==> src/rtl/uart_tx_fifo.sv <==
// uart_tx_fifo: byte FIFO between the register-side holding write and the UART transmitter.
//   Params : DEPTH_LOG2 (log2 entries, 2..8), WIDTH (data bits)
//   Inputs : clk, reset_n (async, active-low), wdata, we, fifo_read_tx (active-low pop),
//            flush (sync clear), clr_overflow
//   Outputs: tx_dout_reg (registered head), fifo_empty, fifo_full, fifo_count, overflow
//   Macro  : UART_TX_FIFO_OVERFLOW_EN enables the sticky overflow flag; otherwise it is tied low.
module uart_tx_fifo #(
    parameter int DEPTH_LOG2 = 5,
    parameter int WIDTH      = 8
) (
    input  logic                  clk,
    input  logic                  reset_n,
    input  logic [WIDTH-1:0]      wdata,
    input  logic                  we,
    input  logic                  fifo_read_tx,
    input  logic                  flush,
    input  logic                  clr_overflow,
    output logic [WIDTH-1:0]      tx_dout_reg,
    output logic                  fifo_empty,
    output logic                  fifo_full,
    output logic [DEPTH_LOG2:0]   fifo_count,
    output logic                  overflow
);
    localparam int DEPTH = 1 << DEPTH_LOG2;
    localparam logic [DEPTH_LOG2:0] FULL_CNT = {1'b1, {DEPTH_LOG2{1'b0}}};

    logic [WIDTH-1:0]      mem [DEPTH];
    logic [DEPTH_LOG2-1:0] wr_ptr, rd_ptr;
    logic [DEPTH_LOG2:0]   count;
    logic                  rd_ok, wr_ok;

    assign fifo_empty = (count == '0);
    assign fifo_full  = (count == FULL_CNT);
    assign fifo_count = count;
    // A read frees the slot the same-cycle write lands in, so full + read + write is accepted.
    assign rd_ok = !fifo_read_tx && !fifo_empty;
    assign wr_ok = we && (!fifo_full || rd_ok);

    always_ff @(posedge clk)
        if (wr_ok && !flush)
            mem[wr_ptr] <= wdata;

    always_ff @(posedge clk or negedge reset_n) begin
        if (!reset_n) begin
            wr_ptr      <= '0;
            rd_ptr      <= '0;
            count       <= '0;
            tx_dout_reg <= '0;
        end else if (flush) begin
            wr_ptr <= '0;
            rd_ptr <= '0;
            count  <= '0;
        end else begin
            if (wr_ok)
                wr_ptr <= wr_ptr + 1'b1;
            if (rd_ok) begin
                rd_ptr      <= rd_ptr + 1'b1;
                tx_dout_reg <= mem[rd_ptr];
            end
            count <= (wr_ok && !rd_ok) ? count + 1'b1 :
                     (rd_ok && !wr_ok) ? count - 1'b1 : count;
        end
    end

`ifdef UART_TX_FIFO_OVERFLOW_EN
    // Set wins over clear; flush leaves the flag untouched.
    always_ff @(posedge clk or negedge reset_n) begin
        if (!reset_n)
            overflow <= 1'b0;
        else if (!flush)
            overflow <= (we && !wr_ok) ? 1'b1 : clr_overflow ? 1'b0 : overflow;
    end
`else
    logic unused_clr_overflow;
    assign unused_clr_overflow = clr_overflow;
    assign overflow = 1'b0;
`endif
endmodule
==> config.mk <==
export PLATFORM = asap7
export DESIGN_NAME = uart_tx_fifo
export DESIGN_NICKNAME = d
export VERILOG_FILES = /design/src/rtl/uart_tx_fifo.sv
export SDC_FILE = /design/constraint.sdc
export NUM_CORES = 1
export LEC_CHECK = 0
export ABC_AREA = 1
export BUFFER_PORTS_ARGS = -buffer_cell BUFx2_ASAP7_75t_R
export CAP_MARGIN = 20
export CELL_PAD_IN_SITES_DETAIL_PLACEMENT = 2
export CELL_PAD_IN_SITES_GLOBAL_PLACEMENT = 2
export CORE_MARGIN = 2
export CORE_UTILIZATION = 46
export CORNER = BC
export DETAILED_ROUTE_END_ITERATION = 10
export GPL_TIMING_DRIVEN = 1
export PLACE_DENSITY_LB_ADDON = 0.1
export SETUP_SLACK_MARGIN = 15.0
export SYNTH_ARGS = -nofsm -noshare
export SYNTH_HDL_FRONTEND = slang
export SYNTH_SLANG_ARGS = --single-unit
==> constraint.sdc <==
# times in ps, capacitances in fF
create_clock -name clk -period 530 [get_ports clk]
set_clock_uncertainty 15 [all_clocks]
set_input_delay 106 -clock clk [delete_from_list [all_inputs] [get_ports clk]]
set_output_delay 106 -clock clk [all_outputs]
set_load 0.5 [all_outputs]
==> results of run 1 <==
[critical path, cell delays in order, from the launching register on]
cell         delay, ps
DFFASRHQNx1         64
NAND2x2             24
NOR2x2              13
NAND2x1             11
OAI21x1             26
NOR2x2              22
AND3x1              75
NAND2x2             42
NAND2x1             20
OA21x2              18
[synthesized netlist by cell type, drive strengths merged (11+ instances only)]
| master | n | share of area |
|---|---|---|
| DFFHQN | 256 | 0.38 |
| AO21 | 248 | 0.11 |
| INV | 191 | 0.043 |
| NAND2 | 183 | 0.091 |
| OA21 | 182 | 0.094 |
| NOR2 | 149 | 0.068 |
| BUF | 104 | 0.052 |
| OAI21 | 43 | 0.025 |
| AO221 | 27 | 0.020 |
| DFFASRHQN | 24 | 0.046 |
| AND3 | 18 | 0.0095 |
| AOI221 | 14 | 0.014 |
| AOI21 | 13 | 0.0077 |
| AO22 | 12 | 0.0080 |
| OA211 | 11 | 0.0065 |
[cell type report]
type | instances | area [um^2]
tie | 25 | 1.09
clock buffer | 63 | 8.68
inverter | 191 | 8.49
sequential | 280 | 83.7
tap | 152 | 4.43
multi-input combinational | 944 | 95.3
timing repair buffer | 38 | 3.03
fill | 2727 | 220
[power breakdown]
group | total (mW) | internal [mW] | leakage (nW) | switching (mW)
logic | 0.543 | 0.252 | 84.7 | 0.291
clock network | 0.687 | 0.393 | 7.10 | 0.294
registers | 0.934 | 0.884 | 40.0 | 0.0492
total | 2.16 | 1.53 | 132 | 0.635
[metal layers]
metal	share of wire	GRT usage
M2	0.42	0.216
M3	0.50	0.194
M4	0.062	0.0191
M5	0.020	0.0182
M6	0	0
M7	0	0
[through the flow]
stage               area, um^2  worst slack [ps]  hold slack, ps  power [mW]
floorplan                  199               243            22.9        1.42
global placement           196               153            25.0        1.50
detailed placement         196               151            25.2        1.50
CTS                        205               177            25.5        2.18
global route               205               159            25.6        2.23
finish                     205               173            25.7        2.16
[worst paths after layout]
kind	end	slack, ps	cells past startpoint
hold / removal	tx_dout_reg[3]$_DFFE_PN0P_	26	1
hold reg to reg	tx_dout_reg[3]$_DFFE_PN0P_	26	1
max in group asynchronous	wr_ptr[2]$_DFFE_PN0P_	448	1
min in group asynchronous	tx_dout_reg[2]$_DFFE_PN0P_	29	1
setup / recovery	mem[16][5]$_DFFE_PP_	173	9
setup reg to reg	mem[16][5]$_DFFE_PP_	173	9
[logic make-up (layout without fill, tap and decap cells)]
group                    Yosys count  in the layout
XOR/XNOR                           8              8
buffers and inverters            295            292
flip-flops                       280            280
AO/OA/AOI/OAI                    561            561
adder cells (fa/ha/maj)            1              1
AND/OR/NAND/NOR                  374            374
other                              2             25
==> results by group, run 1 <==
Die
  – Core area: 424 um^2
  – Row count: 76
  – Io pins: 31
  – Die X: 24.7 um
  – Die Ht: 24.7 um
  – Die ar.: 612 um^2
  – Initial core utilization: 0.466

STA
  – RSZ-0062 raised after global routing: no
  – Setup Viol. Count Final: 0
  – Fin crit share: 0.674
  – Worst-margin pin slew: 180 ps
  – Hold Vio Cnt, Final: 0
  – Setup TNS: 0 ps
  – FMAX: 2800 MHz
  – Final min period: 357 ps
  – Max_slew headroom: 0.438
  – Final slew viol count: 0

Detailed routing
  – Final ANT Viol Nets: 0
  – M3 wire length: 2350 um
  – DR vias: 13226
  – M2 Wirelength: between 2000 and 2500 um
  – M4 wire len: 296 um
  – Pre-Repair DR Iteration Count: 4
  – Routed wire length: 4750 um
  – DR WL/cell: 2.80 um
  – DRC viols: 0
  – Vias/cell: 7.81
  – First-iteration detailed-routing DRC count: 221

GRT
  – Gr usage total: 0.0924
  – Vias in the first global route: 12490
  – GRT overflow: 0
  – Largest net degree at the start of global routing: 68
  – First-pass GRT wire length: 7130 um

Clocking
  – Root buf cell: BUFx4
  – CTS buffer count: 36
  – Worst skew pair latency: 73 ps
  – CTS Hold Bufs: 0
  – # clock sinks: 280
  – Clock Tree Buf Depth: 3
  – Post-CTS setup buffers: 0
  – TritonCTS clock tree: done
  – Clock Pin Slew Worst Setup and Hold Paths: 11 ps
  – Post_cts resized: 0
  – H-tree levels: 2

Setup path
  – Worst Path Max Fanout: 16
  – Reg-to-reg startpoint: fifo_count[1]$_DFFE_PN0P_
  – Critical Path Source: fifo_count[1]$_DFFE_PN0P_
  – Setup crit end kind: flop
  – Crit path arrival time: a little over 400 ps
  – Startpoint types: flop
  – Critical path required time: 578 ps
  – Critical path type: flop to flop

Finish
  – Diodes inserted: 0
  – Final Non-Filler Cells: 1693
  – Nets: ~1500
  – Area delta synth->final: 3.52%
  – Most frequent cells in the layout: DFFHQNx1 (256), AO21x1 (242), INVx1 (184)
  – Finished Core Util: 0.483
  – Commonest non-fill, non-tap cell in the layout: DFFHQNx1
  – Layout cell share with drive strength beyond 1: 0.240
  – Max reg flops: roughly 260

Synthesis
  – Synth Warn #: 1
  – Top FF cell, synth: DFFHQNx1
  – Adder-Cell Fraction of Synth Area: 0.00103
  – Combinational family with the most area after synthesis: compound AO/OA/AOI/OAI gates
  – Xor/xnor share of the synthesized area: 0.00649
  – Syn Inst Count: 1521
  – Synth async-reset ratio: 0.0857
  – Syn Std Cell Area: approximately 200 um^2
  – Yosys cell types: 43
  – Syn Area/Cell: ~0.13 um^2
  – Synth Register Bits: 280
  – Seq/Total Area, Yosys: 0.423
  – Compound-Gate Fraction of Synth Area: 0.294
  – Simple-gate share of the synthesized area: 0.181

Worst hold path
  – Hold Path Class: flop to flop
  – Hold_sp: tx_dout_reg[3]$_DFFE_PN0P_

Power
  – Worst vdd ir: 0.00355 V
  – LEAKAGE: 132 nW
  – PwrDens: 10600 nW/um^2

Place
  – Post-placement cell count: 1630
  – Dpl hpwl: 3010 um
  – Buffers on Ports: 28
  – Routability congestion estimate: 0.572

Run
  – Max-Cap Viols: 0

Run status
  – Status: finished clean
(Power assumes the default switching activity.)
==> run 2, diff against run 1 <==
--- a/config.mk
+++ b/config.mk
@@ -11,7 +11,7 @@
 export CELL_PAD_IN_SITES_DETAIL_PLACEMENT = 2
 export CELL_PAD_IN_SITES_GLOBAL_PLACEMENT = 2
 export CORE_MARGIN = 2
-export CORE_UTILIZATION = 46
+export CORE_UTILIZATION = 42
 export CORNER = BC
 export DETAILED_ROUTE_END_ITERATION = 10
 export GPL_TIMING_DRIVEN = 1
==> constraint.sdc (replaced) <==
# times in ps, capacitances in fF
create_clock -name clk -period 355 [get_ports clk]
set_clock_uncertainty 15 [all_clocks]
set_input_delay 71 -clock clk [delete_from_list [all_inputs] [get_ports clk]]
set_output_delay 71 -clock clk [all_outputs]
set_load 0.5 [all_outputs]
==> results by group, run 2 (synthesis results as in run 1) <==
Run status
  – Status: finished clean (unchanged)

Finish
  – Max reg flops: 256 (unchanged)
  – Most frequent cells in the layout: DFFHQNx1 (256), AO21x1 (242), INVx1 (184) (unchanged)
  – Diodes inserted: 0 (unchanged)
  – Footprint of the multi-input gates: 95.3 um^2 (unchanged)
  – Layout cell share with drive strength beyond 1: 0.235 (was 0.240)
  – Fillers: 2830 (was 2727)
  – Commonest non-fill, non-tap cell in the layout: DFFHQNx1 (unchanged)
  – Register area: 83.7 um^2 (unchanged)
  – Area delta synth->final: 4.02% (was 3.52%)
  – Nets: 1535 (was 1531)

Setup path
  – Crit path top cell by count: OAI21x1
  – Critical path required time: 389 ps (was 578 ps)
  – Setup crit end kind: flop (unchanged)
  – Crit path buf inv count: 2 (was 0)
  – CP peak stage delay: 78 ps (was 75 ps)
  – Crit path arrival time: 342 ps (was 405 ps)
  – CP top delay family: compound AO/OA/AOI/OAI gates (was simple AND/OR/NAND/NOR gates)
  – Startpoint types: flop (unchanged)
  – Worst Path Max Fanout: 29 (was 16)
  – CP max-delay cell: DFFASRHQNx1 (was AND3x1)
  – Worst-path cell chain: INVx2 > BUFx6f > AO21x1 > AO21x1 > OAI21x1 > AO21x1 > OAI21x1 > OAI21x1 > NOR2x1 > OAI21x1 (was NAND2x2 > NOR2x2 > NAND2x1 > OAI21x1 > NOR2x2 > AND3x1 > NAND2x2 > NAND2x1 > OA21x2)
  – Critical path type: flop to flop (unchanged)

Detailed routing
  – M4 wire len: 253 um (was 296 um)
  – First-iteration detailed-routing DRC count: 179 (was 221)
  – M2 Wirelength: 2120 um (was 2000 um)
  – Routed wire length: 4860 um (was 4750 um)
  – DR vias: 13079 (was 13226)
  – M3 wire length: 2430 um (was 2350 um)
  – Final ANT Viol Nets: 0 (unchanged)
  – Pre-Repair DR Iteration Count: 4 (unchanged)
  – DR WL/cell: 2.88 um (was 2.80 um)
  – Vias/cell: 7.75 (was 7.81)
  – DRC viols: 0 (unchanged)

Clocking
  – Worst skew pair latency: 68 ps (was 73 ps)
  – CTS Hold Bufs: 1 (was 0)
  – # clock sinks: 280 (unchanged)
  – Clock Pin Slew Worst Setup and Hold Paths: 14 ps (was 11 ps)
  – TritonCTS clock tree: done (unchanged)
  – Post-CTS setup buffers: 0 (unchanged)
  – Root buf cell: BUFx8 (was BUFx4)
  – CTS buffer count: 17 (was 36)
  – Clock Tree Buf Depth: 3 (unchanged)
  – H-tree levels: 1 (was 2)
  – Post_cts resized: 0 (unchanged)

Place
  – Routability congestion estimate: 0.582 (was 0.572)
  – Dpl hpwl: 3140 um (was 3010 um)
  – Buffers on Ports: 28 (unchanged)

GRT
  – Largest net degree at the start of global routing: 66 (was 68)
  – Gr usage total: 0.0857 (was 0.0924)
  – Vias in the first global route: 12237 (was 12490)
  – First-pass GRT wire length: 7170 um (was 7130 um)
  – GRT overflow: 0 (unchanged)

STA
  – Final slew viol count: 0 (unchanged)
  – Setup Viol. Count Final: 0 (unchanged)
  – RSZ-0062 raised after global routing: no (unchanged)
  – Worst-margin pin slew: 105 ps (was 180 ps)
  – Hold Vio Cnt, Final: 0 (unchanged)
  – Fin crit share: 0.868 (was 0.674)
  – FMAX: 3250 MHz (was 2800 MHz)
  – Max_slew headroom: 0.671 (was 0.438)
  – Setup TNS: 0 ps (unchanged)
  – Final min period: 308 ps (was 357 ps)

Die
  – Die ar.: 661 um^2 (was 612 um^2)
  – Core area: 461 um^2 (was 424 um^2)
  – Row count: 79 (was 76)
  – Die Ht: 25.7 um (was 24.7 um)
  – Die X: 25.7 um (was 24.7 um)
  – Initial core utilization: 0.429 (was 0.466)
  – Io pins: 31 (unchanged)

Worst hold path
  – Hold Path Class: input pin to asynchronous set/reset pin (was flop to flop)

Run
  – Max-Cap Viols: 0 (unchanged)

Power
  – Power Total: 3.20 mW (was 2.16 mW)
  – Worst vdd ir: 0.00749 V (was 0.00355 V)
  – PwrDens: 15600 nW/um^2 (was 10600 nW/um^2)
  – LEAKAGE: 134 nW (was 132 nW)
## run 2: changes by cell type in the layout (fill, tap and decap cells not counted), sizes merged
| cell | before | now |
|---|---|---|
| BUF | 101 | 85 |
| CKINVDC | 0 | 1 |
| INV | 191 | 195 |
## run 2: path summary, 6_finish.rpt
kind | end | depth (start not counted) | startpoint | slack, ps
min reg2reg | tx_dout_reg[2]$_DFFE_PN0P_ | 1 | tx_dout_reg[2]$_DFFE_PN0P_ | 25
max | tx_dout_reg[6]$_DFFE_PN0P_ | 10 | rd_ptr[1]$_DFFE_PN0P_ | 47
min | tx_dout_reg[4]$_DFFE_PN0P_ | 2 | reset_n | 12
max in group asynchronous | wr_ptr[2]$_DFFE_PN0P_ | 2 | reset_n | 290
max reg2reg | tx_dout_reg[6]$_DFFE_PN0P_ | 10 | rd_ptr[1]$_DFFE_PN0P_ | 47
min in group clk | mem[1][5]$_DFFE_PP_ | 2 | wdata[5] | 19
## run 2: power by group
part | total, mW | leakage, nW | switching (mW) | internal, mW
sequential | 1.39 | 40.0 | 0.0727 | 1.32
clock | 0.993 | 7.01 | 0.452 | 0.541
combinational | 0.819 | 86.8 | 0.435 | 0.384
## run 2: layout make-up
cell class                      instances  share of cell area
Clock buffer                           24              0.0326
Timing Repair Buffer                   61              0.0250
Tap cell                              158              0.0224
Clock inverter                          5             0.00333
Multi-Input combinational cell        944               0.463
Sequential cell                       280               0.407
Inverter                              191              0.0412
Tie cell                               25             0.00531
## run 2: per-stage QoR
step                cell area (um^2)  utilization  hold WS [ps]  worst slack, ps  cells
detailed placement               198        0.430          24.7             55.6   1658
global placement                 198        0.430          24.7             57.0   1658
global route                     206        0.447          9.59             38.2   1688
floorplan                        199            -          22.9             79.2   1544
CTS                              206        0.447          9.96             52.7   1688
finish                           206        0.447          11.9             47.0   1688
## run 2: per-layer routing
metal  up-vias  GRT usage  part of all wire
M7           -          0                 0
M6           0          0                 0
M5           0     0.0115             0.014
M4          46     0.0109             0.052
M3         404      0.186              0.50
M2        7655      0.204              0.44
M1        4974          -                 -
